[src/rtl/code_lock_fsm.sv]
// -----------------------------------------------------------------------------
// code_lock_fsm
//
// Four-digit code lock. The user enters 2-bit digits one at a time, and each
// digit is compared against the matching digit of the live key input. A fully
// correct code opens the lock. A wrong code pulses bad_code and counts as a
// failure. MAX_FAILS consecutive failures put the lock into a timed lockout
// that lasts LOCKOUT_CYCLES clock cycles.
//
// Parameters
//   MAX_FAILS       consecutive wrong codes that trigger lockout (1..7)
//   LOCKOUT_CYCLES  lockout duration in clock cycles (1..255)
//
// Ports
//   clk          single clock, rising edge
//   reset        synchronous active-high reset, highest priority
//   digit_in     entered code digit
//   digit_valid  digit_in is offered this cycle
//   key          stored code; digit n = key[2n+1:2n], digit 0 entered first
//   relock       relock (OPEN) or abort a partial entry (WAIT)
//   unlocked     level, correct code accepted
//   bad_code     one-cycle pulse after a wrong 4-digit code
//   locked_out   level, lockout active
//   digit_idx    index of the next expected digit
//
// State  | meaning
// -------+---------------------------------------------------------------
// WAIT   | collecting digits, comparing each against the live key
// OPEN   | correct code accepted, unlocked held high until relock
// LOCKOUT| too many wrong codes; all input except reset is ignored
// -----------------------------------------------------------------------------
module code_lock_fsm #(
    parameter int MAX_FAILS      = 3,
    parameter int LOCKOUT_CYCLES = 16
) (
    input  logic       clk,
    input  logic       reset,
    input  logic [1:0] digit_in,
    input  logic       digit_valid,
    input  logic [7:0] key,
    input  logic       relock,
    output logic       unlocked,
    output logic       bad_code,
    output logic       locked_out,
    output logic [1:0] digit_idx
);

    // The timer counts down from LOCKOUT_CYCLES-1 to 0. It is sized to hold
    // LOCKOUT_CYCLES itself, so the load value can never wrap.
    localparam int                 TIMER_W    = $clog2(LOCKOUT_CYCLES + 1);
    localparam logic [TIMER_W-1:0] TIMER_LOAD = TIMER_W'(LOCKOUT_CYCLES - 1);
    localparam logic [2:0]         FAIL_LIMIT = 3'(MAX_FAILS);
    localparam logic [2:0]         FAIL_SAT   = 3'd7;

    typedef enum logic [1:0] {
        ST_WAIT    = 2'd0,
        ST_OPEN    = 2'd1,
        ST_LOCKOUT = 2'd2
    } state_t;

    state_t             state;
    state_t             state_nxt;
    logic [1:0]         idx_nxt;
    logic               mismatch;
    logic               mismatch_nxt;
    logic [2:0]         fail_cnt;
    logic [2:0]         fail_nxt;
    logic [2:0]         fail_inc;
    logic [TIMER_W-1:0] timer;
    logic [TIMER_W-1:0] timer_nxt;
    logic               bad_nxt;
    logic [1:0]         key_digit;
    logic               code_wrong;

    // The key digit is selected from the live key, so a key change during
    // entry only affects digits that have not been accepted yet.
    always_comb begin
        key_digit = key[1:0];
        case (digit_idx)
            2'd0:    key_digit = key[1:0];
            2'd1:    key_digit = key[3:2];
            2'd2:    key_digit = key[5:4];
            default: key_digit = key[7:6];
        endcase
    end

    // The mismatch of the final digit is folded in here because it is not
    // yet in the sticky flag when the decision is made.
    assign code_wrong = mismatch | (digit_in != key_digit);

    // The fail counter saturates instead of wrapping.
    assign fail_inc = (fail_cnt == FAIL_SAT) ? FAIL_SAT : fail_cnt + 3'd1;

    always_comb begin
        state_nxt    = state;
        idx_nxt      = digit_idx;
        mismatch_nxt = mismatch;
        fail_nxt     = fail_cnt;
        timer_nxt    = timer;
        bad_nxt      = 1'b0;

        case (state)
            ST_WAIT: begin
                if (relock) begin
                    // Abort a partial entry. The fail count is unchanged.
                    idx_nxt      = 2'd0;
                    mismatch_nxt = 1'b0;
                end else if (digit_valid) begin
                    if (digit_idx == 2'd3) begin
                        idx_nxt      = 2'd0;
                        mismatch_nxt = 1'b0;
                        if (!code_wrong) begin
                            state_nxt = ST_OPEN;
                            fail_nxt  = 3'd0;
                        end else begin
                            bad_nxt  = 1'b1;
                            fail_nxt = fail_inc;
                            if (fail_inc == FAIL_LIMIT) begin
                                state_nxt = ST_LOCKOUT;
                                timer_nxt = TIMER_LOAD;
                            end
                        end
                    end else begin
                        idx_nxt      = digit_idx + 2'd1;
                        mismatch_nxt = code_wrong;
                    end
                end
            end

            ST_OPEN: begin
                if (relock) begin
                    state_nxt = ST_WAIT;
                end
            end

            ST_LOCKOUT: begin
                if (timer == '0) begin
                    state_nxt = ST_WAIT;
                    fail_nxt  = 3'd0;
                end else begin
                    timer_nxt = timer - TIMER_W'(1);
                end
            end

            default: begin
                state_nxt    = ST_WAIT;
                idx_nxt      = 2'd0;
                mismatch_nxt = 1'b0;
                fail_nxt     = 3'd0;
                timer_nxt    = '0;
            end
        endcase
    end

    // The outputs are decoded from the next state, so each one is a flop
    // that is valid in the same cycle the state register changes.
    always_ff @(posedge clk) begin
        if (reset) begin
            state      <= ST_WAIT;
            digit_idx  <= 2'd0;
            mismatch   <= 1'b0;
            fail_cnt   <= 3'd0;
            timer      <= '0;
            unlocked   <= 1'b0;
            bad_code   <= 1'b0;
            locked_out <= 1'b0;
        end else begin
            state      <= state_nxt;
            digit_idx  <= idx_nxt;
            mismatch   <= mismatch_nxt;
            fail_cnt   <= fail_nxt;
            timer      <= timer_nxt;
            unlocked   <= (state_nxt == ST_OPEN);
            bad_code   <= bad_nxt;
            locked_out <= (state_nxt == ST_LOCKOUT);
        end
    end

endmodule
[config.mk]
export PLATFORM = asap7
export DESIGN_NAME = code_lock_fsm
export DESIGN_NICKNAME = d
export VERILOG_FILES = /design/src/rtl/code_lock_fsm.sv
export SDC_FILE = /design/constraint.sdc
export NUM_CORES = 1
export LEC_CHECK = 0
export ABC_AREA = 1
export BUFFER_PORTS_ARGS = -buffer_cell BUFx3_ASAP7_75t_R
export CAP_MARGIN = 20
export CORE_MARGIN = 1.5
export CORE_UTILIZATION = 56
export CORNER = WC
export DETAILED_ROUTE_END_ITERATION = 8
export GPL_TIMING_DRIVEN = 0
export PLACE_DENSITY = 0.8
export SYNTH_ARGS = -nofsm -noshare
export SYNTH_HDL_FRONTEND = slang
export SYNTH_SLANG_ARGS = --single-unit
[constraint.sdc]
# times in ps, capacitances in fF
create_clock -name clk -period 540 [get_ports clk]
set_input_delay 54 -clock clk [delete_from_list [all_inputs] [get_ports clk]]
set_output_delay 54 -clock clk [all_outputs]
set_load 2 [all_outputs]
==> results of run 1 <==
[cells in the mapped netlist, drive strengths merged]
| cell | number |
|---|---|
| AND2 | 6 |
| AND3 | 9 |
| AND4 | 1 |
| AO21 | 12 |
| AOI21 | 10 |
| AOI211 | 1 |
| BUF | 4 |
| DFFHQN | 14 |
| INV | 22 |
| NAND2 | 15 |
| NAND3 | 3 |
| NOR2 | 14 |
| NOR3 | 1 |
| OA21 | 6 |
| OAI21 | 6 |
| OAI22 | 1 |
| OR2 | 1 |
| OR3 | 1 |
| XOR2 | 1 |
[critical path: stages, from the launching register on]
cell and delay [ps]:
DFFHQNx1_ASAP7_75t_R 102, NAND2x1_ASAP7_75t_R 43, NOR2x1_ASAP7_75t_R 40, AND2x2_ASAP7_75t_R 46, AO21x1_ASAP7_75t_R 44, NAND2x1_ASAP7_75t_R 42, INVx1_ASAP7_75t_R 33, AND2x2_ASAP7_75t_R 43
NOR2x1_ASAP7_75t_R 17
[placed cells by master, fill, tap and decap left out, types with 5 or more instances in the layout]
master,synthesis,layout
INVx1_ASAP7_75t_R,19,19
NOR2x1_ASAP7_75t_R,12,12
BUFx3_ASAP7_75t_R,0,18
AND2x2_ASAP7_75t_R,5,5
OAI21x1_ASAP7_75t_R,6,6
DFFHQNx1_ASAP7_75t_R,14,14
AND3x1_ASAP7_75t_R,9,9
AOI21x1_ASAP7_75t_R,10,10
NAND2x1_ASAP7_75t_R,14,14
AO21x1_ASAP7_75t_R,12,12
OA21x2_ASAP7_75t_R,6,6
[per-stage QoR]
step	util, %	cells	setup slack [ps]	hold WS [ps]
2_1_floorplan	-	128	136.7	75.58
5_1_grt	71.45	185	90.54	37.77
6_report	71.45	185	109.1	37.59
4_1_cts	71.45	185	107.7	38.82
3_5_place_dp	70.57	182	112.9	80.30
3_3_place_gp	70.57	182	116.7	77.39
[state kept, by name (all words and copies together) (netlist names)]
name / count
digit_idx: 2
bad_code: 1
locked_out: 1
mismatch: 1
fail_cnt: 3
unlocked: 1
timer: 5
[cell families (layout without fill, tap and decap cells)]
group	count (synthesis)	count (layout)
XOR/XNOR	1	1
buffers and inverters	26	47
flip-flops	14	14
AND/OR/NAND/NOR	51	51
AO/OA/AOI/OAI	36	36
[report_power, final]
part           internal [mW]  switching [mW]
clock                0.00447         0.00738
sequential            0.0244        0.000189
combinational        0.00489         0.00508
total                 0.0338          0.0127
[worst paths after layout]
kind	from	endpoint	slack, ps	cells after the start
max	timer[0]	fail_cnt[1]	109	8
min	reset	fail_cnt[1]	38	4
max reg2reg	timer[0]	fail_cnt[1]	109	8
min reg2reg	timer[2]	timer[2]	80	1
[cell type report]
cell class / instances / area (sq um) / share of cell area [%]
tap: 36 / 1.050 / 5.955
clock buffer: 3 / 0.2187 / 1.241
buffer: 4 / 0.6269 / 3.557
inverter: 22 / 1.064 / 6.038
sequential: 14 / 4.082 / 23.16
multi-input combinational: 88 / 9.010 / 51.12
timing repair buffer: 18 / 1.575 / 8.933
[per-layer routing]
metal,up-vias,part of all wire [%],track usage [%],routed length (um)
M1,454,-,-,-
M2,555,42,11.77,103
M3,44,43,8.754,107
M4,6,11,2.257,28
M5,0,2.4,1.922,6
M6,0,0,0,0
M7,-,0,0,0
==> summary.txt, run 1 <==
=================================================================================================================
Launching element type of the critical path                                                             flip-flop
Postcts setup bufs                                                                                              0
Vias                                                                                                         1059
Final hold viol count                                                                                           0
Cell taking the most area after synthesis                                                            DFFHQNx1_ASAP7_75t_R
Buffer depth of the longest clock path                                                                          2
Area share of the largest cell type after synthesis                                                        27.61%
H-Tree Level Count                                                                                              1
Maximum clock skew at final layout                                                                       3.922 ps
Xor and xnor area share after synthesis                                                                    1.085%
Drc violations                                                                                                  0
Fraction of layout cells with a size suffix above 1                                                        30.20%
Avg Synthesized Cell Area                                                                            0.1155 sq um
Routed WL per cell                                                                                       1.330 um
Number of nets in the layout                                                                                  165
Category of the worst setup path capture point                                                          flip-flop
Fill cell count                                                                                               141
Maximum frequency from static timing analysis                                                            2321 MHz
Tot GR Track Use                                                                                           5.023%
Row count                                                                                                      18
Max-slew violation count                                                                                        0
Largest cells by area after synthesis                                                                DFFHQNx1_ASAP7_75t_R 28%, NAND2x1_ASAP7_75t_R 8.3%, AOI21x1_ASAP7_75t_R 7.9%
Result of the run                                                                                    finished clean
Die outline width                                                                                        8.138 um
CP arrival                                                                                                 474 ps
Relative area change from synthesis to final layout                                                        19.23%
Via-per-instance ratio                                                                                      5.724
Synthesized-area fraction occupied by and/or/nand/nor cells                                                33.83%
Setup repair after global routing missed its margin                                                            no
Shortest clock period the worst path allows after layout                                                 430.9 ps
Global route overflow                                                                                           0
Cts repair resizes                                                                                              0
Required time reported for the critical path endpoint                                                      583 ps
Die area                                                                                              66.23 sq um
DRT Pass-1 Iters                                                                                                3
HPWL reported at the end of detailed placement                                                           204.6 um
Die height                                                                                               8.138 um
# setup viols final                                                                                             0
Power density normalized to cell area                                                                2646 mW/mm^2
Core footprint                                                                                        24.67 sq um
Share of synthesized area occupied by flip-flops and latches                                               27.61%
Num Clock Sinks                                                                                                14
#FFs+latches synth                                                                                             14
Placed instance area                                                                                  17.41 sq um
Largest net degree at the start of global routing                                                              11
Number of nets with antenna violations after detailed routing                                                   0
Clock tree from TritonCTS                                                                                    done
Synthesized instance count                                                                                    128
Critical path fanouts, max                                                                                      5
Setup Total Neg Slack                                                                                        0 ps
Final period utilization                                                                                   79.79%
Standby leakage power                                                                                    242.6 nW
Clk Tree Root Cell                                                                                   BUFx2_ASAP7_75t_R
Max_slew headroom                                                                                          73.22%
Arithmetic-cell share of the synthesized area counting full adders, half adders and majority gates             0%
# IOs                                                                                                          19
DRT iter0 DRCs                                                                                                 17
# diodes                                                                                                        0
Number of library cell types mapped by synthesis                                                               26
Insertion delay of the later-clocked pin in the worst-skew pair                                             62 ps
Cts hold-fix bufs                                                                                               0
Post-Syn Nets                                                                                                 142
Actual slew at the worst max-slew pin                                                                    85.69 ps
Maximum ir drop on the vdd rail                                                                          1.365 mV
Final Wtd Congestion                                                                                       0.4875
Dominant combinational cell family by area after synthesis                                           simple AND/OR/NAND/NOR gates
Post-Syn Area                                                                                         14.78 sq um
Warnings from Yosys                                                                                             1
Max-Cap Viols                                                                                                   0
WS Path Type                                                                                           reg -> reg
Via count of the first global-routing pass                                                                    975
Clock-pin slew on the worst setup and hold paths                                                            37 ps
Final instance area                                                                                   17.63 sq um
Compound-Gate Fraction of Synth Area                                                                       26.04%
Wire length of the first global-routing pass                                                               438 um
Power, Total                                                                                           0.04665 mW
Clock buffers created by TritonCTS                                                                              3
Final routed wirelength across all metal layers                                                            246 um
Tightest Hold Check Type                                                                                in -> reg
Number of input and output port buffers inserted                                                               18
Initial Util                                                                                               59.93%
=================================================================================================================
No activity file was read; power rests on OpenSTA's default activity.
==> run 2: changes to the inputs <==
--- a/config.mk
+++ b/config.mk
@@ -9,11 +9,11 @@
 export BUFFER_PORTS_ARGS = -buffer_cell BUFx3_ASAP7_75t_R
 export CAP_MARGIN = 20
 export CORE_MARGIN = 1.5
-export CORE_UTILIZATION = 56
+export CORE_UTILIZATION = 50
 export CORNER = WC
 export DETAILED_ROUTE_END_ITERATION = 8
 export GPL_TIMING_DRIVEN = 0
-export PLACE_DENSITY = 0.8
+export PLACE_DENSITY = 0.76
 export SYNTH_ARGS = -nofsm -noshare
 export SYNTH_HDL_FRONTEND = slang
 export SYNTH_SLANG_ARGS = --single-unit
==> constraint.sdc (replaced) <==
# times in ps, capacitances in fF
create_clock -name clk -period 390 [get_ports clk]
set_input_delay 39 -clock clk [delete_from_list [all_inputs] [get_ports clk]]
set_output_delay 39 -clock clk [all_outputs]
set_load 2 [all_outputs]
==> summary.txt, run 2 (synthesized netlist as in run 1, its figures left out) <==
==============================================================================
Power density normalized to cell area                             3761 mW/mm^2   was 2646 mW/mm^2
Clk Tree Root Cell                                                BUFx2_ASAP7_75t_R   unchanged
Relative area change from synthesis to final layout                     27.81%   was 19.23%
Row count                                                                   19   was 18
Die area                                                           71.18 sq um   was 66.23 sq um
Clock tree from TritonCTS                                                 done   unchanged
# diodes                                                                     0   unchanged
Routed WL per cell                                                    1.325 um   was 1.330 um
Maximum ir drop on the vdd rail                                       1.820 mV   was 1.365 mV
Tot GR Track Use                                                        4.958%   was 5.023%
Setup repair after global routing missed its margin                        yes   was no
Cell type of the slowest stage on the worst timing path           DFFHQNx1_ASAP7_75t_R   unchanged
Die outline width                                                     8.437 um   was 8.138 um
Drc violations                                                               0   unchanged
Critical path fanouts, max                                                   7   was 5
Maximum clock skew at final layout                                    4.776 ps   was 3.922 ps
Hold path endpoint                                                    unlocked   was fail_cnt[1]
Launching element type of the critical path                          flip-flop   unchanged
# IOs                                                                       19   unchanged
Reg2Reg Setup Slack                                                     -28 ps   was 109 ps
Commonest non-fill, non-tap cells in the layout                   22 x BUFx3_ASAP7_75t_R, 19 x INVx1_ASAP7_75t_R, 14 x DFFHQNx1_ASAP7_75t_R   was 19 x INVx1_ASAP7_75t_R, 18 x BUFx3_ASAP7_75t_R, 14 x NAND2x1_ASAP7_75t_R, 14 x DFFHQNx1_ASAP7_75t_R
Clock-pin slew on the worst setup and hold paths                         42 ps   was 37 ps
Num Clock Sinks                                                             14   unchanged
Via-per-instance ratio                                                   5.565   was 5.724
H-Tree Level Count                                                           1   unchanged
Via count of the first global-routing pass                                1126   was 975
Clock buffers created by TritonCTS                                           3   unchanged
Global route overflow                                                        0   unchanged
Actual slew at the worst max-slew pin                                 77.28 ps   was 85.69 ps
Max-slew violation count                                                     0   unchanged
Violated checks                                                   setup timing
Insertion delay of the later-clocked pin in the worst-skew pair          64 ps   was 62 ps
Required time reported for the critical path endpoint                   433 ps   was 583 ps
Final period utilization                                                107.1%   was 79.79%
Final hold viol count                                                        0   unchanged
Number of cells in the design after placement                              184   was 182
Final routed wirelength across all metal layers                         265 um   was 246 um
Register containing the most flip-flops in the final layout              timer   unchanged
Leading cell type in the layout, fill and taps excluded           BUFx3_ASAP7_75t_R   was INVx1_ASAP7_75t_R
Longest individual stage delay on the worst path                         88 ps   was 102 ps
DR WL M4                                                                 16 um   was 28 um
Startpoint of the worst-slack reg-to-reg timing path              digit_idx[1]   was timer[0]
Number of nets with antenna violations after detailed routing                0   unchanged
Worst path setup slack after routing                                 -27.65 ps   was 109.1 ps
Number of flip-flops under the largest register name                         5   unchanged
Post-route insts no fill                                                   200   was 185
Max-Cap Viols                                                                0   unchanged
WS Path Type                                                        reg -> reg   unchanged
Largest net degree at the start of global routing                           11   unchanged
Maximum frequency from static timing analysis                         2394 MHz   was 2321 MHz
Worst Path Buf+Inv                                                           2   was 1
Die height                                                            8.437 um   was 8.138 um
Hold_sp                                                                 relock   was reset
CP arrival                                                              461 ps   was 474 ps
Count of cells along the worst hold path                                     4   unchanged
Category of the worst setup path capture point                       flip-flop   unchanged
Regs by FF count                                                  timer (5), fail_cnt (3), digit_idx (2)   unchanged
Shortest clock period the worst path allows after layout              417.7 ps   was 430.9 ps
List of cells traversed by the critical path                      BUFx12, NOR2x2, NAND2x1, NAND2x1, NOR2x1, OAI21x1, NOR2x2, NAND2x2, AOI21x1, BUFx3, AOI21x1   was NAND2x1, NOR2x1, AND2x2, AO21x1, NAND2x1, INVx1, AND2x2, NOR2x1
Core footprint                                                     27.70 sq um   was 24.67 sq um
Cts hold-fix bufs                                                            0   unchanged
Final core occ                                                          68.21%   was 71.45%
Vias                                                                      1113   was 1059
Final Wtd Congestion                                                    0.4790   was 0.4875
# setup viols final                                                         11   was 0
Max_slew headroom                                                       75.85%   was 73.22%
Number of input and output port buffers inserted                            18   unchanged
Terminus of the critical flop-to-flop path                            timer[3]   was fail_cnt[1]
Number of cells on the worst reg-to-reg path                                11   was 8
Buffer depth of the longest clock path                                       2   unchanged
Initial Util                                                            53.37%   was 59.93%
Fraction of layout cells with a size suffix above 1                     37.04%   was 30.20%
M2 layer wirelength in the final routing                                 96 um   was 103 um
DRT Pass-1 Iters                                                             2   was 3
Wire length of the first global-routing pass                            454 um   was 438 um
HPWL reported at the end of detailed placement                        211.2 um   was 204.6 um
Standby leakage power                                                 269.3 nW   was 242.6 nW
M3 routed WL                                                            135 um   was 107 um
Worst path top cell family by delay                               simple AND/OR/NAND/NOR gates   unchanged
DRT iter0 DRCs                                                               3   was 17
Number of nets in the layout                                               177   was 165
Tightest Hold Check Type                                             in -> reg   unchanged
Result of the run                                                 finished, violations left   was finished clean
==============================================================================
==> run 2: cell types whose count changed in the layout (fill, tap and decap cells not counted) <==
cell                 change
BUFx2_ASAP7_75t_R        +7
BUFx3_ASAP7_75t_R        +4
BUFx12_ASAP7_75t_R       +1
BUFx12f_ASAP7_75t_R      -1
BUFx4f_ASAP7_75t_R       +1
BUFx6f_ASAP7_75t_R       +1
NAND2x1_ASAP7_75t_R      -1
NAND2x2_ASAP7_75t_R      +1
NOR2x1_ASAP7_75t_R       -1
NOR2x2_ASAP7_75t_R       +1
==> run 2: per-layer routing <==
layer / share of wire [%] / GRT usage, % / up-vias
M1: - / - / 479
M2: 36 / 9.838 / 571
M3: 51 / 10.38 / 44
M4: 6.0 / 1.419 / 19
M5: 6.0 / 2.464 / 0
M6: 0 / 0 / 0
M7: 0 / 0 / -
==> run 2: area by class of cell <==
type	count	area, sq um
Buffer	4	0.5978
Clock buffer	4	0.3353
Fill cell	164	8.806
Inverter	22	1.064
Multi-Input combinational cell	88	9.127
Sequential cell	14	4.082
Tap cell	38	1.108
Timing Repair Buffer	30	2.581
==> run 2: worst register-to-register path, stage delays in order (launching register included) <==
cell	delay, ps
DFFHQNx1_ASAP7_75t_R	88
BUFx12_ASAP7_75t_R	50
NOR2x2_ASAP7_75t_R	21
NAND2x1_ASAP7_75t_R	16
NAND2x1_ASAP7_75t_R	19
NOR2x1_ASAP7_75t_R	26
OAI21x1_ASAP7_75t_R	31
NOR2x2_ASAP7_75t_R	28
NAND2x2_ASAP7_75t_R	29
AOI21x1_ASAP7_75t_R	35
BUFx3_ASAP7_75t_R	39
AOI21x1_ASAP7_75t_R	16
==> run 2: through the flow <==
step | TNS, ps | instance area, sq um | setup slack [ps] | hold slack (ps) | total power, mW
2_1_floorplan | -30.90 | 14.76 | -10.40 | 71.02 | 0.04575
3_3_place_gp | -178.7 | 17.44 | -36.61 | 76.96 | 0.04950
3_5_place_dp | -213.2 | 17.44 | -38.61 | 78.31 | 0.04966
4_1_cts | -187.5 | 18.60 | -31.74 | 20.29 | 0.07124
5_1_grt | -403.4 | 18.90 | -48.65 | 22.36 | 0.07302
6_report | -191.1 | 18.90 | -27.65 | 21.72 | 0.07107
==> run 2: worst max-delay path by stage <==
stage	start	end	slack, ps	depth (start not counted)
2_1_floorplan	digit_idx[1]	timer[4]	-10	10
3_3_place_gp	digit_idx[1]	timer[4]	-37	10
3_5_place_dp	digit_idx[1]	timer[4]	-39	10
4_1_cts	digit_idx[1]	timer[2]	-32	11
5_1_grt	digit_idx[1]	timer[3]	-49	11
6_report	digit_idx[1]	timer[3]	-28	11
==> run 2: report_power, final <==
part	internal, mW	switching [mW]
combinational	0.00812	0.00752
clock	0.00979	0.0114
sequential	0.0337	0.000250
total	0.0516	0.0192
==> run 2: what timing repair did <==
item                       CTS  global route
hold endpoints to repair     0             0
pin swaps                   11             2
setup buffers                9             3
setup endpoints to repair   10            11
resized for setup            1             1
==> run 3: changes to the inputs <==
--- a/config.mk
+++ b/config.mk
@@ -13,7 +13,8 @@
 export CORNER = WC
 export DETAILED_ROUTE_END_ITERATION = 8
 export GPL_TIMING_DRIVEN = 0
-export PLACE_DENSITY = 0.76
+export PLACE_DENSITY = 0.79
+export RECOVER_POWER = 100
 export SYNTH_ARGS = -nofsm -noshare
 export SYNTH_HDL_FRONTEND = slang
 export SYNTH_SLANG_ARGS = --single-unit
==> constraint.sdc (replaced) <==
# times in ps, capacitances in fF
create_clock -name clk -period 390 [get_ports clk]
set_input_delay 58.5 -clock clk [delete_from_list [all_inputs] [get_ports clk]]
set_output_delay 58.5 -clock clk [all_outputs]
set_load 2 [all_outputs]
==> summary.txt, run 3 (synthesized netlist as in run 1, its figures left out) <==
==============================================================================
Routed WL per cell                                                    1.300 um   was 1.325 um
# diodes                                                                     0   unchanged
Buffer depth of the longest clock path                                       2   unchanged
Number of flip-flops under the largest register name                         5   unchanged
DRT Pass-1 Iters                                                             2   unchanged
Number of nets in the layout                                               177   unchanged
Design internal power                                               0.05140 mW   was 0.05162 mW
Maximum ir drop on the vdd rail                                       1.961 mV   was 1.820 mV
Relative contribution of sequential cells to total power                 48.2%   was 47.8%
Regs by FF count                                                  timer (5), fail_cnt (3), digit_idx (2)   unchanged
Number of cells on the worst reg-to-reg path                                11   unchanged
Via count of the first global-routing pass                                1106   was 1126
Maximum clock skew at final layout                                    5.224 ps   was 4.776 ps
Die area                                                           71.18 sq um   unchanged
Global route overflow                                                        0   unchanged
Clock tree from TritonCTS                                                 done   unchanged
# IOs                                                                       19   unchanged
Worst setup path startpoint                                       digit_idx[1]   unchanged
Final Wtd Congestion                                                    0.4851   was 0.4790
Largest net degree at the start of global routing                           11   unchanged
Terminus of the critical flop-to-flop path                            timer[2]   was timer[3]
Final hold viol count                                                        0   unchanged
Core footprint                                                     27.70 sq um   unchanged
# setup viols final                                                         10   was 11
Register containing the most flip-flops in the final layout              timer   unchanged
Cell type of the slowest stage on the worst timing path           DFFHQNx1_ASAP7_75t_R   unchanged
Tightest Hold Check Type                                             in -> reg   unchanged
Leading cell type in the layout, fill and taps excluded           BUFx3_ASAP7_75t_R   unchanged
Vias                                                                      1128   was 1113
Maximum frequency from static timing analysis                         2435 MHz   was 2394 MHz
Wire length of the first global-routing pass                            437 um   was 454 um
Clock buffers created by TritonCTS                                           3   unchanged
CP arrival                                                              454 ps   was 461 ps
Fraction of power spent switching nets                                  26.78%   was 26.98%
Worst path setup slack after routing                                 -20.62 ps   was -27.65 ps
Power density normalized to cell area                             3746 mW/mm^2   was 3761 mW/mm^2
Hold path endpoint                                                 fail_cnt[1]   was unlocked
WS Path Type                                                        reg -> reg   unchanged
DRT iter0 DRCs                                                               7   was 3
Standby leakage power                                                 265.8 nW   was 269.3 nW
Hold_sp                                                                  reset   was relock
Final core occ                                                          68.00%   was 68.21%
Launching element type of the critical path                          flip-flop   unchanged
Hold Worst Slack                                                      38.91 ps   was 21.72 ps
Fraction of layout cells with a size suffix above 1                     38.89%   was 37.04%
Max-Cap Viols                                                                0   unchanged
Power share of the clock group                                           29.8%   about the same
H-Tree Level Count                                                           1   unchanged
List of cells traversed by the critical path                      BUFx12, NOR2x2, NAND2x1, NAND2x1, NOR2x1, OAI21x1, NOR2x2, NAND2x2, AOI21x1, BUFx3, AOI21x1   unchanged
Max-slew violation count                                                     0   unchanged
Initial Util                                                            53.37%   unchanged
Die outline width                                                     8.437 um   unchanged
Row count                                                                   19   unchanged
Insertion delay of the later-clocked pin in the worst-skew pair          64 ps   about the same
Commonest non-fill, non-tap cells in the layout                   22 x BUFx3_ASAP7_75t_R, 17 x INVx1_ASAP7_75t_R, 14 x DFFHQNx1_ASAP7_75t_R   was 22 x BUFx3_ASAP7_75t_R, 19 x INVx1_ASAP7_75t_R, 14 x DFFHQNx1_ASAP7_75t_R
Startpoint of the worst-slack reg-to-reg timing path              digit_idx[1]   unchanged
Reg2Reg Setup Slack                                                     -21 ps   was -28 ps
Setup repair after global routing missed its margin                        yes   unchanged
Result of the run                                                 finished, violations left   unchanged
Clock-pin slew on the worst setup and hold paths                         42 ps   about the same
Count of cells along the worst hold path                                     4   unchanged
Cts hold-fix bufs                                                            0   unchanged
Category of the worst setup path capture point                       flip-flop   unchanged
Shortest clock period the worst path allows after layout              410.6 ps   was 417.7 ps
Clk Tree Root Cell                                                BUFx2_ASAP7_75t_R   unchanged
Switching power                                                     0.01890 mW   was 0.01917 mW
Die height                                                            8.437 um   unchanged
Drc violations                                                               0   unchanged
Critical path fanouts, max                                                   7   unchanged
Longest individual stage delay on the worst path                         87 ps   was 88 ps
Required time reported for the critical path endpoint                   433 ps   about the same
Number of nets with antenna violations after detailed routing                0   unchanged
Num Clock Sinks                                                             14   unchanged
Violated checks                                                   setup timing   unchanged
HPWL reported at the end of detailed placement                          209 um   was 211.2 um
Tot GR Track Use                                                        4.683%   was 4.958%
Power, Total                                                        0.07057 mW   was 0.07107 mW
Max_slew headroom                                                       76.47%   was 75.85%
Actual slew at the worst max-slew pin                                 75.30 ps   was 77.28 ps
Final routed wirelength across all metal layers                         260 um   was 265 um
Final period utilization                                                105.3%   was 107.1%
Number of input and output port buffers inserted                            18   unchanged
Relative area change from synthesis to final layout                     27.42%   was 27.81%
Power share of the combinational group                                   22.0%   was 22.3%
Via-per-instance ratio                                                   5.640   was 5.565
==============================================================================
==> run 3: cell type report <==
class / instances / area [sq um]
Clock buffer: 4 / 0.3353
Multi-Input combinational cell: 88 / 9.185
Inverter: 22 / 1.094
Fill cell: 149 / 8.865
Buffer: 4 / 0.5249
Tap cell: 38 / 1.108
Timing Repair Buffer: 30 / 2.508
Sequential cell: 14 / 4.082
==> run 3: worst max path at each step <==
stage                           to  depth (start not counted)  slack, ps
after floorplan           timer[4]                         10        -10
after global placement    timer[4]                         10        -36
after detailed placement  timer[4]                         10        -37
after CTS                 timer[3]                         11        -20
after global routing      timer[2]                         11        -36
final                     timer[2]                         11        -21
==> run 3: routing by layer <==
metal  global-route usage, %  up-vias  routed length [um]
M1                         -      479                   -
M2                     9.634      590                  98
M3                     9.705       40                 132
M4                     1.360       19                  12
M5                     2.043        0                  17
M6                         0        0                   0
M7                         0        -                   0
==> run 3: timing repair <==
item | in CTS | in global routing
resized for setup | 5 | 0
endpoints found under the setup margin | 10 | 10
pin swaps | 10 | 1
setup buffers | 9 | 3
==> run 3: critical path: cells and delay by family (launching register included) <==
family	cells	cell delay (ps)
simple gates	6	133
buf+inv	2	87
flops	1	87
compound gates	3	81
==> run 3: through the flow <==
stage          setup slack [ps]  TNS [ps]  instances  instance area, sq um
2_1_floorplan            -10.40    -30.90        128                 14.76
3_3_place_gp             -35.60    -176.1        184                 17.44
3_5_place_dp             -37.17    -208.3        184                 17.44
4_1_cts                  -19.68    -79.42        197                 18.68
5_1_grt                  -36.18    -287.1        200                 18.84
6_report                 -20.62    -121.6        200                 18.84
==> run 3: power groups by stage <==
stage	combinational (mW)	sequential [mW]	clock, mW
after floorplan	0.0103	0.0354	0
after global placement	0.0140	0.0354	0
after detailed placement	0.0141	0.0354	0
after CTS	0.0150	0.0340	0.0213
after global routing	0.0163	0.0340	0.0222
final	0.0155	0.0340	0.0210
